### src/rtl/ram_stream_reader_pkg.sv
// rtl/ram_stream_reader_pkg.sv - shared types, constants and address helper for ram_stream_reader
package ram_stream_reader_pkg;

  typedef enum logic [1:0] {
    ST_IDLE  = 2'd0,
    ST_RUN   = 2'd1,
    ST_DRAIN = 2'd2
  } state_t;

  localparam int OUT_FIFO_DEPTH = 3;

  // Explicit compare so depths that are not a power of two wrap correctly.
  function automatic int unsigned next_addr(input int unsigned a, input int unsigned entries);
    return (a == entries - 1) ? 0 : a + 1;
  endfunction

endpackage

### src/rtl/ram_stream_reader_if.sv
// rtl/ram_stream_reader_if.sv - valid/ready output stream of ram_stream_reader
interface ram_stream_reader_if #(
  parameter int WIDTH = 8
);
  logic [WIDTH-1:0] out_data;
  logic             out_valid;
  logic             out_ready;

  modport master (output out_data, output out_valid, input out_ready);
  modport slave  (input out_data, input out_valid, output out_ready);
endinterface

### src/rtl/ram_stream_reader_stream_fifo3.sv
// rtl/ram_stream_reader_stream_fifo3.sv - 3-entry register FIFO with push/pop/count
module stream_fifo3
  import ram_stream_reader_pkg::*;
#(
  parameter int WIDTH = 8
) (
  input  logic             clk,
  input  logic             rst_n,
  input  logic             push,
  input  logic [WIDTH-1:0] push_data,
  input  logic             pop,
  output logic [WIDTH-1:0] head,
  output logic             valid,
  output logic [1:0]       count
);

  logic [WIDTH-1:0] mem [OUT_FIFO_DEPTH];
  logic [1:0]       rd_ptr;
  logic [1:0]       wr_ptr;
  logic             do_push;
  logic             do_pop;

  function automatic logic [1:0] ptr_inc(input logic [1:0] p);
    return (p == 2'(OUT_FIFO_DEPTH - 1)) ? 2'd0 : p + 2'd1;
  endfunction

  assign do_pop  = pop && (count != 2'd0);
  // A push into a full FIFO is accepted only when the head leaves in the same cycle.
  assign do_push = push && ((count != 2'(OUT_FIFO_DEPTH)) || do_pop);

  always_ff @(posedge clk) begin
    if (do_push) begin
      mem[wr_ptr] <= push_data;
    end
  end

  always_ff @(posedge clk or negedge rst_n) begin
    if (!rst_n) begin
      rd_ptr <= 2'd0;
      wr_ptr <= 2'd0;
      count  <= 2'd0;
    end else begin
      if (do_push) begin
        wr_ptr <= ptr_inc(wr_ptr);
      end
      if (do_pop) begin
        rd_ptr <= ptr_inc(rd_ptr);
      end
      case ({do_push, do_pop})
        2'b10:   count <= count + 2'd1;
        2'b01:   count <= count - 2'd1;
        default: count <= count;
      endcase
    end
  end

  assign head  = mem[rd_ptr];
  assign valid = (count != 2'd0);

endmodule

### src/rtl/ram_stream_reader.sv
// rtl/ram_stream_reader.sv - walks a wrapping RAM address range and streams the words out
module ram_stream_reader
  import ram_stream_reader_pkg::*;
#(
  parameter int  WIDTH   = 8,
  parameter int  ENTRIES = 8,
  localparam int AW      = $clog2(ENTRIES)
) (
  input  logic             clk,
  input  logic             rst_n,
  input  logic             start,
  input  logic [AW-1:0]    base_addr,
  input  logic [AW:0]      length,
  output logic             busy,
  output logic             done,
  output logic [AW-1:0]    raddr,
  input  logic [WIDTH-1:0] read_data,
  ram_stream_reader_if.master strm
);

  localparam logic [AW:0] LEN_ONE = (AW+1)'(1);

  state_t          state;
  state_t          state_nxt;
  logic [AW-1:0]   addr;
  logic [AW-1:0]   issue_addr;
  logic [AW:0]     remaining;
  logic [AW:0]     rem_base;
  logic            addr_vld;
  logic            data_vld;
  logic            done_q;
  logic            done_nxt;
  logic            issue;
  logic            load;
  logic            pop;
  logic            credit_ok;
  logic [2:0]      pending;
  logic [1:0]      fifo_count;
  logic            fifo_valid;
  logic [WIDTH-1:0] fifo_head;

  assign pop = fifo_valid && strm.out_ready;

  // Two reads can be in flight (address cycle, data cycle); the word leaving
  // this cycle frees its slot so 1 word/cycle is sustained with ready high.
  assign pending   = 3'(fifo_count) + 3'(addr_vld) + 3'(data_vld) - 3'(pop);
  assign credit_ok = (pending < 3'(OUT_FIFO_DEPTH));

  always_comb begin
    state_nxt  = state;
    issue      = 1'b0;
    load       = 1'b0;
    done_nxt   = 1'b0;
    issue_addr = addr;
    case (state)
      ST_IDLE: begin
        // The done cycle still counts as busy-ending, so a start there is dropped.
        if (start && !done_q) begin
          load = 1'b1;
          if (length == '0) begin
            state_nxt = ST_DRAIN;
          end else begin
            issue      = 1'b1;
            issue_addr = base_addr;
            state_nxt  = (length == LEN_ONE) ? ST_DRAIN : ST_RUN;
          end
        end
      end
      ST_RUN: begin
        if (credit_ok) begin
          issue = 1'b1;
          if (remaining == LEN_ONE) begin
            state_nxt = ST_DRAIN;
          end
        end
      end
      ST_DRAIN: begin
        if (!addr_vld && !data_vld &&
            ((fifo_count == 2'd0) || ((fifo_count == 2'd1) && pop))) begin
          state_nxt = ST_IDLE;
          done_nxt  = 1'b1;
        end
      end
      default: state_nxt = ST_IDLE;
    endcase
  end

  assign rem_base = load ? length : remaining;

  always_ff @(posedge clk or negedge rst_n) begin
    if (!rst_n) begin
      state     <= ST_IDLE;
      done_q    <= 1'b0;
      addr      <= '0;
      raddr     <= '0;
      remaining <= '0;
      addr_vld  <= 1'b0;
      data_vld  <= 1'b0;
    end else begin
      state    <= state_nxt;
      done_q   <= done_nxt;
      addr_vld <= issue;
      data_vld <= addr_vld;
      if (issue) begin
        raddr     <= issue_addr;
        addr      <= AW'(next_addr(32'(issue_addr), ENTRIES));
        remaining <= rem_base - LEN_ONE;
      end else if (load) begin
        addr      <= base_addr;
        remaining <= length;
      end
    end
  end

  stream_fifo3 #(
    .WIDTH(WIDTH)
  ) u_fifo (
    .clk      (clk),
    .rst_n    (rst_n),
    .push     (data_vld),
    .push_data(read_data),
    .pop      (pop),
    .head     (fifo_head),
    .valid    (fifo_valid),
    .count    (fifo_count)
  );

  assign strm.out_data  = fifo_head;
  assign strm.out_valid = fifo_valid;
  assign busy           = (state != ST_IDLE);
  assign done           = done_q;

endmodule

### src/flat_wrapper.sv
// flat-port wrapper written by rule: the top's interface ports become plain ports
module ram_stream_reader_flat import ram_stream_reader_pkg::*;
#(
  parameter int  WIDTH   = 8,
  parameter int  ENTRIES = 8,
  localparam int AW      = $clog2(ENTRIES)
)
  (clk, rst_n, start, base_addr, length, busy, done, raddr, read_data, strm_out_data, strm_out_valid, strm_out_ready);
  ram_stream_reader_if #(.WIDTH(WIDTH)) strm_i ();
  input  logic clk;
  input  logic rst_n;
  input  logic start;
  input  logic [AW-1:0] base_addr;
  input  logic [AW:0] length;
  output logic busy;
  output logic done;
  output logic [AW-1:0] raddr;
  input  logic [WIDTH-1:0] read_data;
  output wire logic [$bits(strm_i.out_data)-1:0] strm_out_data;
  output wire logic [$bits(strm_i.out_valid)-1:0] strm_out_valid;
  input wire logic [$bits(strm_i.out_ready)-1:0] strm_out_ready;
  assign strm_out_data = strm_i.out_data;
  assign strm_out_valid = strm_i.out_valid;
  assign strm_i.out_ready = strm_out_ready;
  ram_stream_reader #(.WIDTH(WIDTH), .ENTRIES(ENTRIES)) u_core (.clk(clk), .rst_n(rst_n), .start(start), .base_addr(base_addr), .length(length), .busy(busy), .done(done), .raddr(raddr), .read_data(read_data), .strm(strm_i));
endmodule
### config.mk
export PLATFORM = ihp-sg13g2
export DESIGN_NAME = ram_stream_reader_flat
export DESIGN_NICKNAME = d
export VERILOG_FILES = /design/src/rtl/ram_stream_reader_pkg.sv /design/src/rtl/ram_stream_reader_if.sv /design/src/rtl/ram_stream_reader_stream_fifo3.sv /design/src/rtl/ram_stream_reader.sv /design/src/flat_wrapper.sv
export SDC_FILE = /design/constraint.sdc
export NUM_CORES = 1
export LEC_CHECK = 0
export ABC_AREA = 1
export BUFFER_PORTS_ARGS = -buffer_cell sg13g2_buf_2
export CORE_MARGIN = 18
export CORE_UTILIZATION = 51
export DETAILED_ROUTE_END_ITERATION = 8
export GPL_TIMING_DRIVEN = 0
export PLACE_DENSITY_LB_ADDON = 0.12
export REMOVE_ABC_BUFFERS = 1
export SYNTH_ARGS = -nofsm -noshare
export SYNTH_HDL_FRONTEND = slang
export SYNTH_SLANG_ARGS = --single-unit
### constraint.sdc
create_clock -name clk -period 1 [get_ports clk]
set_input_delay 0.3 -clock clk [delete_from_list [all_inputs] [get_ports clk]]
set_output_delay 0.3 -clock clk [all_outputs]
set_load 0.005 [all_outputs]
# After elaboration in Yosys (flattened, before gate mapping)
# Memories as Yosys holds them, arrays and structs flattened.
# Index checks and enable logic that the tools add are counted.
[totals]
reg_bits = 21
out_inout_bits = 14
input_bits = 19
n_memories = 1
ram_bits = 24
elab_cells = 84
[op_classes]
n_eq_ne = 15
n_addsub = 9
n_reduce_logical = 20
magnitude_cmp = 1
n_mux = 28
[memory_table]
columns = ["memory", "depth", "width", "rd", "rd_clocked_by_memory_dff", "write_ports", "line_no", "text"]
rows = [
  ["u_core.u_fifo.mem", 3, 8, 1, 0, 1, "ram_stream_reader_stream_fifo3.sv:17", "logic [WIDTH-1:0] mem [OUT_FIFO_DEPTH];"],
]
[op_table]
columns = ["op", "count"]
rows = [
  ["$mux W3", 6],
  ["$mux W2", 8],
  ["$mux W1", 9],
  ["$eq A2 B2 Y1 const B", 4],
  ["$eq A4 B1 Y1 const B", 2],
  ["$mux W4", 2],
  ["$ne A2 B1 Y1 const B", 4],
  ["$reduce_bool A2 Y1", 4],
  ["$logic_and A1 B1 Y1", 7],
  ["$add A2 B1 Y2 const B", 3],
  ["$eq A2 B1 Y1 const B", 3],
  ["$pmux W2 S3", 1],
  ["$logic_not A2 Y1", 2],
  ["$logic_not A4 Y1", 1],
  ["$pmux W2 S2", 1],
  ["$reduce_and A4 Y1", 1],
  ["$sub A4 B1 Y4 const B", 1],
  ["$add A2 B1 Y3", 1],
  ["$add A3 B1 Y3", 1],
  ["$add A3 B1 Y3 const B", 1],
  ["$eq A3 B3 Y1 const B", 1],
  ["$logic_not A1 Y1", 3],
  ["$lt A3 B2 Y1 const B", 1],
  ["$sub A3 B1 Y3", 1],
  ["other kinds (4)", 5],
]

# Logic depth before layout (Yosys ltp)
# Gate-level depths: netlist (run 1).
[depth]
depth_word = 7
ltp_mapped = 12
ltp_nobuf = 12

# Modules after synthesis
# From an unflattened synthesis (run 1), not the netlist that was laid out.
[unflattened]
hier_cells = 306
hier_area_um2 = 4505.1
[by_module_without_submodules]
columns = ["module", "instances", "cells_each", "area_per_inst_um2", "seq_area_each_um2"]
rows = [
  ["stream_fifo3", 1, 181, 2786.9, 1469.7],
  ["ram_stream_reader", 1, 125, 1718.2, 734.8],
]

# Least setup slack after synthesis (run 1)
# Ideal clock, no wire load.
[synth_timing]
path_type = "input to register"
from = "input start"
to = "register u_core.remaining[2]"
slack_ns = -0.069
arrival_time_ns = 0.942
setup_time_ns = 0.127
stages = 7
path_buffers = 1
required_time_ns = 0.873
cell_sequence = "nand2b_1 > nor2_2 > buf_8 > o21ai_1 > a21oi_1 > nand2_1 > xor2_1"
[synth_via]
elab_chain_len = 6
word_cells_on_any_way = 8
classes_between = "add/sub: 1; mux: 6; reduce/logical: 1"
[synth_rtl]
columns = ["item", "line_no", "text"]
rows = [
  ["start: declaration", "flat_wrapper.sv:12", "input logic start;"],
  ["$logic_and A1 B1 Y1 (*)", "ram_stream_reader.sv:58", "if (start && !done_q) begin"],
  ["$mux W1", "ram_stream_reader.sv:58", ""],
  ["$mux W1", "ram_stream_reader.sv:55", "case (state)"],
  ["$mux W4", "--", ""],
  ["$sub A4 B1 Y4", "ram_stream_reader.sv:107", "remaining <= rem_base - LEN_ONE;"],
  ["$mux W4 (*)", "ram_stream_reader.sv:104", "if (issue) begin"],
  ["end signal: assignment", "ram_stream_reader.sv:107", ""],
  ["end signal: assignment", "ram_stream_reader.sv:110", "remaining <= length;"],
  ["end: declaration", "ram_stream_reader.sv:27", "logic [AW:0] remaining;"],
]
# Every way passes the cells marked *; elsewhere a longest branch is shown, timed or not.
# A chain may end at the register's enable or synchronous reset.

# Final worst setup path (run 1)
[layout_timing]
from = "register u_core.u_fifo.rd_ptr[1]"
to = "output strm_out_data[0]"
[layout_via]
elab_chain_len = 1
[layout_rtl]
columns = ["item", "line_no", "text"]
rows = [
  ["start: declaration", "ram_stream_reader_stream_fifo3.sv:18", "logic [1:0] rd_ptr;"],
  ["start signal: assignment", "ram_stream_reader_stream_fifo3.sv:47", "rd_ptr <= ptr_inc(rd_ptr);"],
  ["$mem_v2 Z3 W8", "--", ""],
  ["end: declaration", "flat_wrapper.sv:19", "output wire logic [$bits(strm_i.out_data)-1:0] strm_out_data;"],
]
# Every way passes these cells.

==> results of run 1 <==
-- repair_timing --
action | in CTS | in global routing
setup endpoints to repair | 46 | 46
gates resized for setup | 60 | 69
setup buffers | 42 | 17
pin swaps | 26 | 26
-- metal layers --
| layer | vias up | track usage |
|---|---|---|
| Metal5 | - | 0 |
| Metal1 | 1116 | - |
| Metal3 | 65 | 0.1045 |
| Metal2 | 931 | 0.1903 |
| Metal4 | 0 | 0.0008990 |
-- worst paths after layout --
path | cells past startpoint | endpoint | from
min in group clk | 0 | u_core.data_vld$_DFF_PN0_ | u_core.addr_vld$_DFF_PN0_
hold reg to reg | 0 | u_core.data_vld$_DFF_PN0_ | u_core.addr_vld$_DFF_PN0_
hold / removal | 1 | u_core.u_fifo.rd_ptr[1]$_DFFE_PN0P_ | rst_n
max in group asynchronous | 3 | u_core.state[1]$_DFFE_PN0P_ | rst_n
setup reg to reg | 11 | u_core.raddr[1]$_DFFE_PN0P_ | u_core.u_fifo.count[0]$_DFFE_PN0P_
setup / recovery | 6 | strm_out_data[0] | u_core.u_fifo.rd_ptr[1]$_DFFE_PN0P_
-- final cells by class --
| type | count | area (um2) |
|---|---|---|
| multi-input combinational | 182 | 1807 |
| clock inverter | 3 | 16.33 |
| clock buffer | 9 | 130.6 |
| tie | 24 | 174.2 |
| inverter | 30 | 185.1 |
| timing repair buffer | 98 | 1236 |
| fill | 321 | 1954 |
| sequential | 45 | 2217 |
-- flip-flops by register name, indices dropped and copies added, names as in the netlist --
name / flops
u_core.done: 1
u_core.data_vld: 1
u_core.u_fifo.mem: 24
u_core.addr_vld: 1
u_core.addr: 3
u_core.remaining: 4
u_core.u_fifo.wr_ptr: 2
u_core.state: 2
u_core.raddr: 3
u_core.u_fifo.count: 2
u_core.u_fifo.rd_ptr: 2
-- Yosys cell counts (2+ instances only) --
master,number,area share
nand2_1,73,0.13
dfrbpq_1,45,0.54
o21ai_1,34,0.076
inv_1,27,0.036
nand3_1,17,0.038
nor2_1,17,0.030
nand2_2,9,0.024
a21oi_1,7,0.016
buf_2,6,0.013
nor2_2,4,0.011
xnor2_1,3,0.011
a22oi_1,2,0.0053
buf_8,2,0.012
inv_4,2,0.0053
mux2_2,2,0.0098
nand2b_1,2,0.0045
nand4_1,2,0.0053
nor2b_1,2,0.0045
nor3_1,2,0.0045
-- power by group through the flow --
stage,clock network (mW),registers (mW),logic (mW)
final,0.735,4.04,3.93
after global routing,0.828,4.10,4.28
after CTS,0.752,3.95,3.07
after detailed placement,0,3.95,2.27
after global placement,0,3.97,2.07
after floorplan,0,3.89,1.48
-- cells by family after synthesis --
| logic type | Yosys count |
|---|---|
| compound gates | 44 |
| xor+xnor | 4 |
| mux | 2 |
| flops | 45 |
| simple gates | 132 |
| other cells | 1 |
| buf+inv | 39 |
-- cell usage in the layout (no fill, tap or decap), types with 2 or more instances in the layout --
| cell type | count |
|---|---|
| a22oi_1 | 2 |
| buf_4 | 12 |
| buf_2 | 37 |
| buf_16 | 5 |
| a21oi_1 | 4 |
| inv_2 | 3 |
| nand2_1 | 24 |
| dfrbpq_1 | 38 |
| nor2_2 | 9 |
| o21ai_1 | 34 |
| dfrbpq_2 | 7 |
| nor3_2 | 2 |
| mux2_2 | 2 |
| nand2_2 | 58 |
| nand2b_1 | 2 |
| tiehi | 24 |
| nor2_1 | 12 |
| inv_4 | 3 |
| buf_8 | 15 |
| buf_1 | 38 |
| a21oi_2 | 3 |
| nor2b_1 | 2 |
| inv_1 | 27 |
| xnor2_1 | 3 |
| nand3_1 | 17 |
| nand4_1 | 2 |
-- through the flow --
| step | utilization | instances | power (mW) |
|---|---|---|---|
| finish | 0.7469 | 391 | 8.704 |
| global route | 0.7469 | 391 | 9.207 |
| detailed placement | 0.5882 | 329 | 6.221 |
| floorplan | - | 281 | 5.372 |
| global placement | 0.5732 | 313 | 6.038 |
| CTS | 0.6797 | 380 | 7.770 |
==> impl_metrics.json, run 1 <==
{
  "highest_layer": "Metal4",
  "antenna_found_initial": 0,
  "vdd_drop_max_mv": 15.73,
  "synthCells": 267,
  "violations": "setup timing",
  "dr_wl_metal3_mm": 3.330,
  "crit_buf_inv": 3,
  "dieHeight_um": 125.4,
  "swShare": 0.2996,
  "pre_cts_ws_ps": -618.2,
  "start_kind": "register",
  "fin_crit_sh": 1.167,
  "cpLargestDelayFamily": "buffers and inverters",
  "reg2reg_slack_ps": -130,
  "fanout_violations": 0,
  "ant_nets": 0,
  "timing.setup.tns_ps": -2804,
  "cp.arrival_ps": 870,
  "cts_max_level": 3,
  "setup_viol": 44,
  "grt_start_max_net_pins": 9,
  "grt_pass1_vias": 2058,
  "remaining_drc_errors": 0,
  "synth_flop_cell": "dfrbpq_1",
  "slowest_stage": "dfrbpq_2",
  "area_growth_pct": 41.43,
  "leakagePower_nw": 173.0,
  "clockBufferDepth": 2,
  "synth_cell_types": 28,
  "yosysSeqAreaShare": 0.5407,
  "clockPowerShare": 0.084,
  "drv_slew": 0,
  "wirelength_metal2_mm": 4.765,
  "max_freq_mhz": 856.8,
  "critPathKind": "reg -> out",
  "fin_ws_ps": -167.1,
  "overflow": 0,
  "synth.area.mux_share": 0.009791,
  "clkLatencyLatePin_ps": 230,
  "syn_avg_cell_area_um2": 15.27,
  "cp-end-kind": "primary output",
  "period_needed_ps": 1167,
  "postCtsHoldBufs": 0,
  "cp_max_fo": 8,
  "holdWs_ps": 261.8,
  "cts.reportedPaths.clkPinSlew_ps": 40,
  "num_io_pins": 33,
  "slew_headroom": 0.9084,
  "port_buffers": 32,
  "wl_mm": 8.384,
  "core_area_um2": 7720,
  "crit_top_cell": "buf_8",
  "gp_congestion": 0.4853,
  "worstPathCellList": "buf_8 > nor2_2 > buf_8 > nand2_2 > nand3_1 > buf_2",
  "wl_per_cell_um": 21.44,
  "synth-simple-area-share": 0.2639,
  "diodes": 0,
  "start_util": 0.5281,
  "synth_comb_area_leader": "simple AND/OR/NAND/NOR gates",
  "clkSinkCount": 45,
  "tapCellCount": 0,
  "nets": 409,
  "root_buffer": "buf_4",
  "die-area_um2": 15730,
  "final_area_um2": 5766,
  "layout-drive-gt1-share": 0.4015,
  "ys_warn_count": 1,
  "hpwl_mm": 5.256,
  "cts_buffers": 9,
  "synth_compound_area_frac": 0.09967,
  "worst_pin_slew_ps": 229.6,
  "firstDrtPassIters": 4,
  "placed_area_um2": 4541,
  "die_x_um": 125.4,
  "wl_metal4_um": 288,
  "p_comb_frac": 0.452,
  "cts_tree": "built",
  "status": "complete, but fails checks",
  "drv_cap": 0,
  "rows": 23,
  "intPower_mw": 6.096,
  "hold_violations": 0,
  "rsz0062_at_grt": "true",
  "required_ps": 700,
  "synthesis.area_um2": 4077,
  "drtIter0Drc": 132,
  "via_per_inst": 5.402,
  "p_sw_mw": 2.608,
  "hold_path_class": "in -> async",
  "synth_xor_xnor_area_share": 0.01424,
  "track_usage": 0.07119,
  "grt_pass1_wl_mm": 12.51,
  "finalClockSkew_ps": 4.042,
  "powerDensity_nw_per_um2": 1509,
  "power_frac_seq": 0.464,
  "vias": 2112,
  "ys_ff_latch": 45,
  "slowest_delay_ps": 190
}
Note: power is estimated with default switching activity, not from simulation.
==> inputs of run 2 (changes only) <==
CORE_UTILIZATION = 53   (was 51)
CTS_BUF_LIST = sg13g2_buf_4 sg13g2_buf_8   (was unset)
HOLD_SLACK_MARGIN = 0.02   (was unset)
==> run 2 against run 1 <==
Against the previous run: the run still ends with setup timing unresolved; cell count is 2.3% lower; sequential power decreased by 2%; critical path type is now reg -> reg; global-route usage decreased by 0.17 points; worst hold slack got worse by 0.96 ps; sequential cell count unchanged; setup slack got worse by 10 ps; utilization is 0.16 points higher.
==> impl_metrics.json, run 2 (synthesis gave the netlist of run 1 again) <==
{
  "leakagePower_nw": 151.8,
  "tapCellCount": 0,
  "area_growth_pct": 33.38,
  "highest_layer": "Metal4",
  "setup_viol": 18,
  "crit_top_cell": "nand2_2",
  "slew_headroom": 0.9003,
  "die-area_um2": 15300,
  "max_freq_mhz": 849.6,
  "violations": "setup timing",
  "remaining_drc_errors": 0,
  "grt_pass1_wl_mm": 12.21,
  "rsz0062_at_grt": "true",
  "reg2reg_depth": 11,
  "ant_nets": 0,
  "wirelength_metal2_mm": 4.445,
  "r2r-start": "u_core.data_vld$_DFF_PN0_",
  "worstPathCellList": "inv_1 > nand2_2 > a21oi_2 > nor2_2 > nand2_2 > nand2_2 > nand2_2 > buf_8 > o21ai_1 > nor2_2 > nor2_2",
  "hpwl_mm": 5.055,
  "start_util": 0.5612,
  "final_common_cell": "nand2_1",
  "wl_metal4_um": 199,
  "clkLatencyLatePin_ps": 220,
  "fin_crit_sh": 1.177,
  "hold_path_class": "reg -> reg",
  "via_per_inst": 5.322,
  "vdd_drop_max_mv": 11.95,
  "powerDensity_nw_per_um2": 1502,
  "cp.arrival_ps": 1280,
  "start_kind": "register",
  "mostFrequentLayoutCells": "nand2_1 (55), dfrbpq_1 (39), buf_2 (38), o21ai_1 (34), buf_1 (31)",
  "drv_cap": 0,
  "cts.reportedPaths.clkPinSlew_ps": 50,
  "required_ps": 1110,
  "fin_ws_ps": -177.1,
  "cts_buffers": 9,
  "grt_start_max_net_pins": 9,
  "clkSinkCount": 45,
  "finalClockSkew_ps": 3.520,
  "worst_pin_slew_ps": 250.0,
  "die_x_um": 123.7,
  "layout-drive-gt1-share": 0.3351,
  "status": "complete, but fails checks",
  "reg_top3": "u_core.u_fifo.mem (24), u_core.remaining (4)",
  "hold_violations": 0,
  "clockBufferDepth": 2,
  "drtIter0Drc": 70,
  "reg2reg_slack_ps": -180,
  "gp_congestion": 0.4807,
  "firstDrtPassIters": 4,
  "cts_tree": "built",
  "drv_slew": 0,
  "slowest_delay_ps": 240,
  "antenna_found_initial": 0,
  "slowest_stage": "dfrbpq_1",
  "root_buffer": "buf_4",
  "largest_register": "u_core.u_fifo.mem",
  "cp-end-kind": "register",
  "fanout_violations": 0,
  "cts_max_level": 3,
  "overflow": 0,
  "dr_wl_metal3_mm": 3.169,
  "grt_pass1_vias": 2028,
  "vias": 2033,
  "critPathCapture": "u_core.addr[1]$_DFFE_PN0P_",
  "diodes": 0,
  "fill_cells": 342,
  "critPathKind": "reg -> reg",
  "pre_cts_ws_ps": -432.9,
  "critPathLaunch": "u_core.data_vld$_DFF_PN0_",
  "wl_mm": 7.815,
  "rows": 22,
  "period_needed_ps": 1177,
  "dieHeight_um": 123.7,
  "num_io_pins": 33,
  "cp_max_fo": 4,
  "track_usage": 0.06951,
  "port_buffers": 32,
  "reg2reg_to": "u_core.addr[1]$_DFFE_PN0P_",
  "core_area_um2": 7265,
  "holdWs_ps": 260.8,
  "nets": 400,
  "wl_per_cell_um": 20.46,
  "largest_reg_flops": 24
}
[run 2: metrics by stage]
| stage | setup TNS (ps) | util | cell area [um2] | total power [mW] | cells |
|---|---|---|---|---|---|
| floorplan | -4669 | - | 4135 | 5.372 | 281 |
| global placement | -18230 | 0.6091 | 4425 | 6.022 | 313 |
| detailed placement | -11970 | 0.6251 | 4541 | 6.200 | 329 |
| CTS | -1753 | 0.7083 | 5146 | 7.681 | 368 |
| global route | -4222 | 0.7485 | 5438 | 8.683 | 382 |
| finish | -2081 | 0.7485 | 5438 | 8.165 | 382 |
[run 2: critical path: cells and delay by family, from the launching register on]
family | cells | cell delay (ps)
AOI/OAI and AO/OA | 2 | 190
buffers and inverters | 2 | 190
DFF | 1 | 240
and+or+nand+nor | 7 | 450
[run 2: worst min-delay path by stage]
stage | from | endpoint | slack (ps) | cells past startpoint
global placement | u_core.addr_vld$_DFF_PN0_ | u_core.data_vld$_DFF_PN0_ | 230 | 0
global route | u_core.addr_vld$_DFF_PN0_ | u_core.data_vld$_DFF_PN0_ | 270 | 0
detailed placement | u_core.addr_vld$_DFF_PN0_ | u_core.data_vld$_DFF_PN0_ | 230 | 0
CTS | u_core.addr_vld$_DFF_PN0_ | u_core.data_vld$_DFF_PN0_ | 250 | 0
floorplan | u_core.addr_vld$_DFF_PN0_ | u_core.data_vld$_DFF_PN0_ | 210 | 0
finish | u_core.addr_vld$_DFF_PN0_ | u_core.data_vld$_DFF_PN0_ | 260 | 0
[run 2: where the power goes]
part	switching [mW]	internal, mW
clock network	0.391	0.340
logic	1.70	1.76
registers	0.331	3.64
[run 2: area by class of cell]
class	instances	area, um2	area share
Clock inverter	3	16.33	0.003003
Clock buffer	9	130.6	0.02402
Multi-Input combinational cell	182	1711	0.3146
Inverter	30	185.1	0.03403
Sequential cell	45	2215	0.4074
Timing Repair Buffer	89	1005	0.1849
Tie cell	24	174.2	0.03203
[run 2: timing repair]
action	in CTS	in global routing
setup buffers	27	15
resized for setup	54	37
pin swaps	16	26
setup endpoints to repair	45	45
hold buffers	0	0
[run 2: per-layer routing]
metal,track usage,vias to the layer above
Metal5,0,-
Metal4,0,0
Metal3,0.1059,37
Metal2,0.1819,905
Metal1,-,1091
==> inputs of run 3 (changes only) <==
CORE_UTILIZATION = 50   (was 53)
SKIP_LAST_GASP = 1   (was unset)
==> run 3 against run 2 <==
Against the previous run: cell count grew 3.4%; clock skew up 2.3 ps; maximum frequency decreased by 2.0%; wire length rose by 0.12%; first-iteration DRC count grew 36%; global-route usage about the same; largest power group unchanged; final area hardly changed; the run still ends with setup timing unresolved; sequential share of layout area is essentially flat; via count up 1.3%; critical path depth shrank 5; highest routed layer unchanged; combinational power shrank 4%.
==> impl_metrics.json, run 3 (synthesis gave the netlist of run 1 again) <==
{
  "wl_mm": 7.824,
  "violations": "setup timing",
  "worst_pin_slew_ps": 234.3,
  "clkLatencyLatePin_ps": 230,
  "nets": 413,
  "clkSinkCount": 45,
  "status": "complete, but fails checks",
  "vdd_drop_max_mv": 10.06,
  "powerDensity_nw_per_um2": 1476,
  "reg2reg_slack_ps": -130,
  "cp_max_fo": 8,
  "layout-drive-gt1-share": 0.2937,
  "intPower_mw": 5.641,
  "tapCellCount": 0,
  "antenna_found_initial": 0,
  "rsz0062_at_grt": "true",
  "num_io_pins": 33,
  "diodes": 0,
  "area_growth_pct": 33.42,
  "p_sw_mw": 2.386,
  "rows": 23,
  "cts_tree": "built",
  "wl_per_cell_um": 19.81,
  "swShare": 0.2973,
  "cp-end-kind": "primary output",
  "clockBufferDepth": 2,
  "fanout_violations": 0,
  "setup_viol": 20,
  "fin_ws_ps": -200.6,
  "hold_violations": 0,
  "utilization": 0.6970,
  "drv_slew": 0,
  "grt_pass1_vias": 2067,
  "reg2reg_depth": 8,
  "cts_buffers": 9,
  "die-area_um2": 15950,
  "fin_crit_sh": 1.201,
  "timing.setup.tns_ps": -2430,
  "hpwl_mm": 5.120,
  "critPathLaunch": "u_core.u_fifo.rd_ptr[1]$_DFFE_PN0P_",
  "largest_reg_flops": 24,
  "firstDrtPassIters": 4,
  "start_util": 0.5224,
  "overflow": 0,
  "reg_top3": "u_core.u_fifo.mem (24), u_core.remaining (4)",
  "mostFrequentLayoutCells": "nand2_1 (55), buf_1 (49), dfrbpq_1 (39), buf_2 (35), o21ai_1 (34)",
  "drv_cap": 0,
  "r2r-start": "u_core.done$_DFF_PN0_",
  "stdcell_count": 395,
  "pre_cts_ws_ps": -447.1,
  "start_kind": "register",
  "power_frac_seq": 0.493,
  "place_inst": 330,
  "final_common_cell": "nand2_1",
  "min_from": "u_core.addr_vld$_DFF_PN0_",
  "die_x_um": 126.3,
  "vias": 2060,
  "grt_start_max_net_pins": 9,
  "largest_register": "u_core.u_fifo.mem",
  "track_usage": 0.06918,
  "cts.reportedPaths.clkPinSlew_ps": 50,
  "leakagePower_nw": 185.3,
  "clockPowerShare": 0.093,
  "cp.arrival_ps": 900,
  "reg2reg_to": "u_core.remaining[1]$_DFF_PN0_",
  "remaining_drc_errors": 0,
  "dieHeight_um": 126.3,
  "slew_headroom": 0.9065,
  "via_per_inst": 5.215,
  "ant_nets": 0,
  "root_buffer": "buf_4",
  "finalClockSkew_ps": 5.798,
  "postCtsHoldBufs": 0,
  "hold_path_class": "reg -> reg",
  "power.total_mw": 8.027,
  "max_freq_mhz": 832.9,
  "p_comb_frac": 0.414,
  "period_needed_ps": 1201,
  "core_area_um2": 7804,
  "gp_congestion": 0.4736,
  "grt_pass1_wl_mm": 12.33,
  "drtIter0Drc": 95,
  "port_buffers": 32,
  "critPathCapture": "strm_out_data[5]",
  "critPathKind": "reg -> out",
  "cts_max_level": 3,
  "required_ps": 700
}
==> run 3: changes by cell type in the layout (fill, tap and decap cells not counted) <==
cell / before / now
nor2_1: 8 / 13
buf_1: 31 / 49
nand2b_2: 2 / 1
buf_4: 13 / 16
nor2b_2: 1 / 0
buf_2: 38 / 35
nor2_2: 13 / 8
nand2b_1: 1 / 2
buf_8: 16 / 11
nor2b_1: 1 / 2
==> run 3: timing repair <==
action / in CTS / in global routing
setup endpoints to repair: 45 / 46
setup buffers: 32 / 26
pin swaps: 23 / 20
resized for setup: 50 / 24
==> run 3: layer usage <==
metal | routed length, um | GRT usage | up-vias
Metal3 | 3112 | 0.1023 | 33
Metal5 | 0 | 0 | -
Metal1 | - | - | 1116
Metal2 | 4506 | 0.1851 | 911
Metal4 | 204 | 0 | 0
==> run 3: cell type report <==
class | instances | area (um2)
fill | 372 | 2364
sequential | 45 | 2215
multi-input combinational | 182 | 1684
timing repair buffer | 102 | 1034
inverter | 30 | 185.1
tie | 24 | 174.2
clock buffer | 9 | 130.6
clock inverter | 3 | 16.33
==> run 3: metrics by stage <==
step                hold WS, ps  area, um2
finish                    263.1       5440
detailed placement        232.2       4549
global placement          225.2       4425
global route              269.9       5440
CTS                       253.6       5155
floorplan                 214.3       4135
==> run 3: power groups by stage <==
stage               Combinational, mW  Clock (mW)  Sequential, mW
finish                           3.32       0.746            3.96
global route                     3.69       0.846            4.03
CTS                              2.92       0.764            3.94
detailed placement               2.26           0            3.95
global placement                 2.07           0            3.96
floorplan                        1.48           0            3.89
==> run 3: how the worst min path moves through the flow <==
stage | cells past startpoint | endpoint
4_1_cts | 0 | u_core.data_vld$_DFF_PN0_
5_1_grt | 0 | u_core.data_vld$_DFF_PN0_
3_3_place_gp | 0 | u_core.data_vld$_DFF_PN0_
6_report | 0 | u_core.data_vld$_DFF_PN0_
3_5_place_dp | 0 | u_core.data_vld$_DFF_PN0_
2_1_floorplan | 0 | u_core.data_vld$_DFF_PN0_
==> run 3: critical path: stages (launching register included) <==
cell and delay [ps]:
dfrbpq_2 210, buf_8 90, nor2_2 80, buf_8 110, nand2_2 40, nand3_1 60
buf_2 80
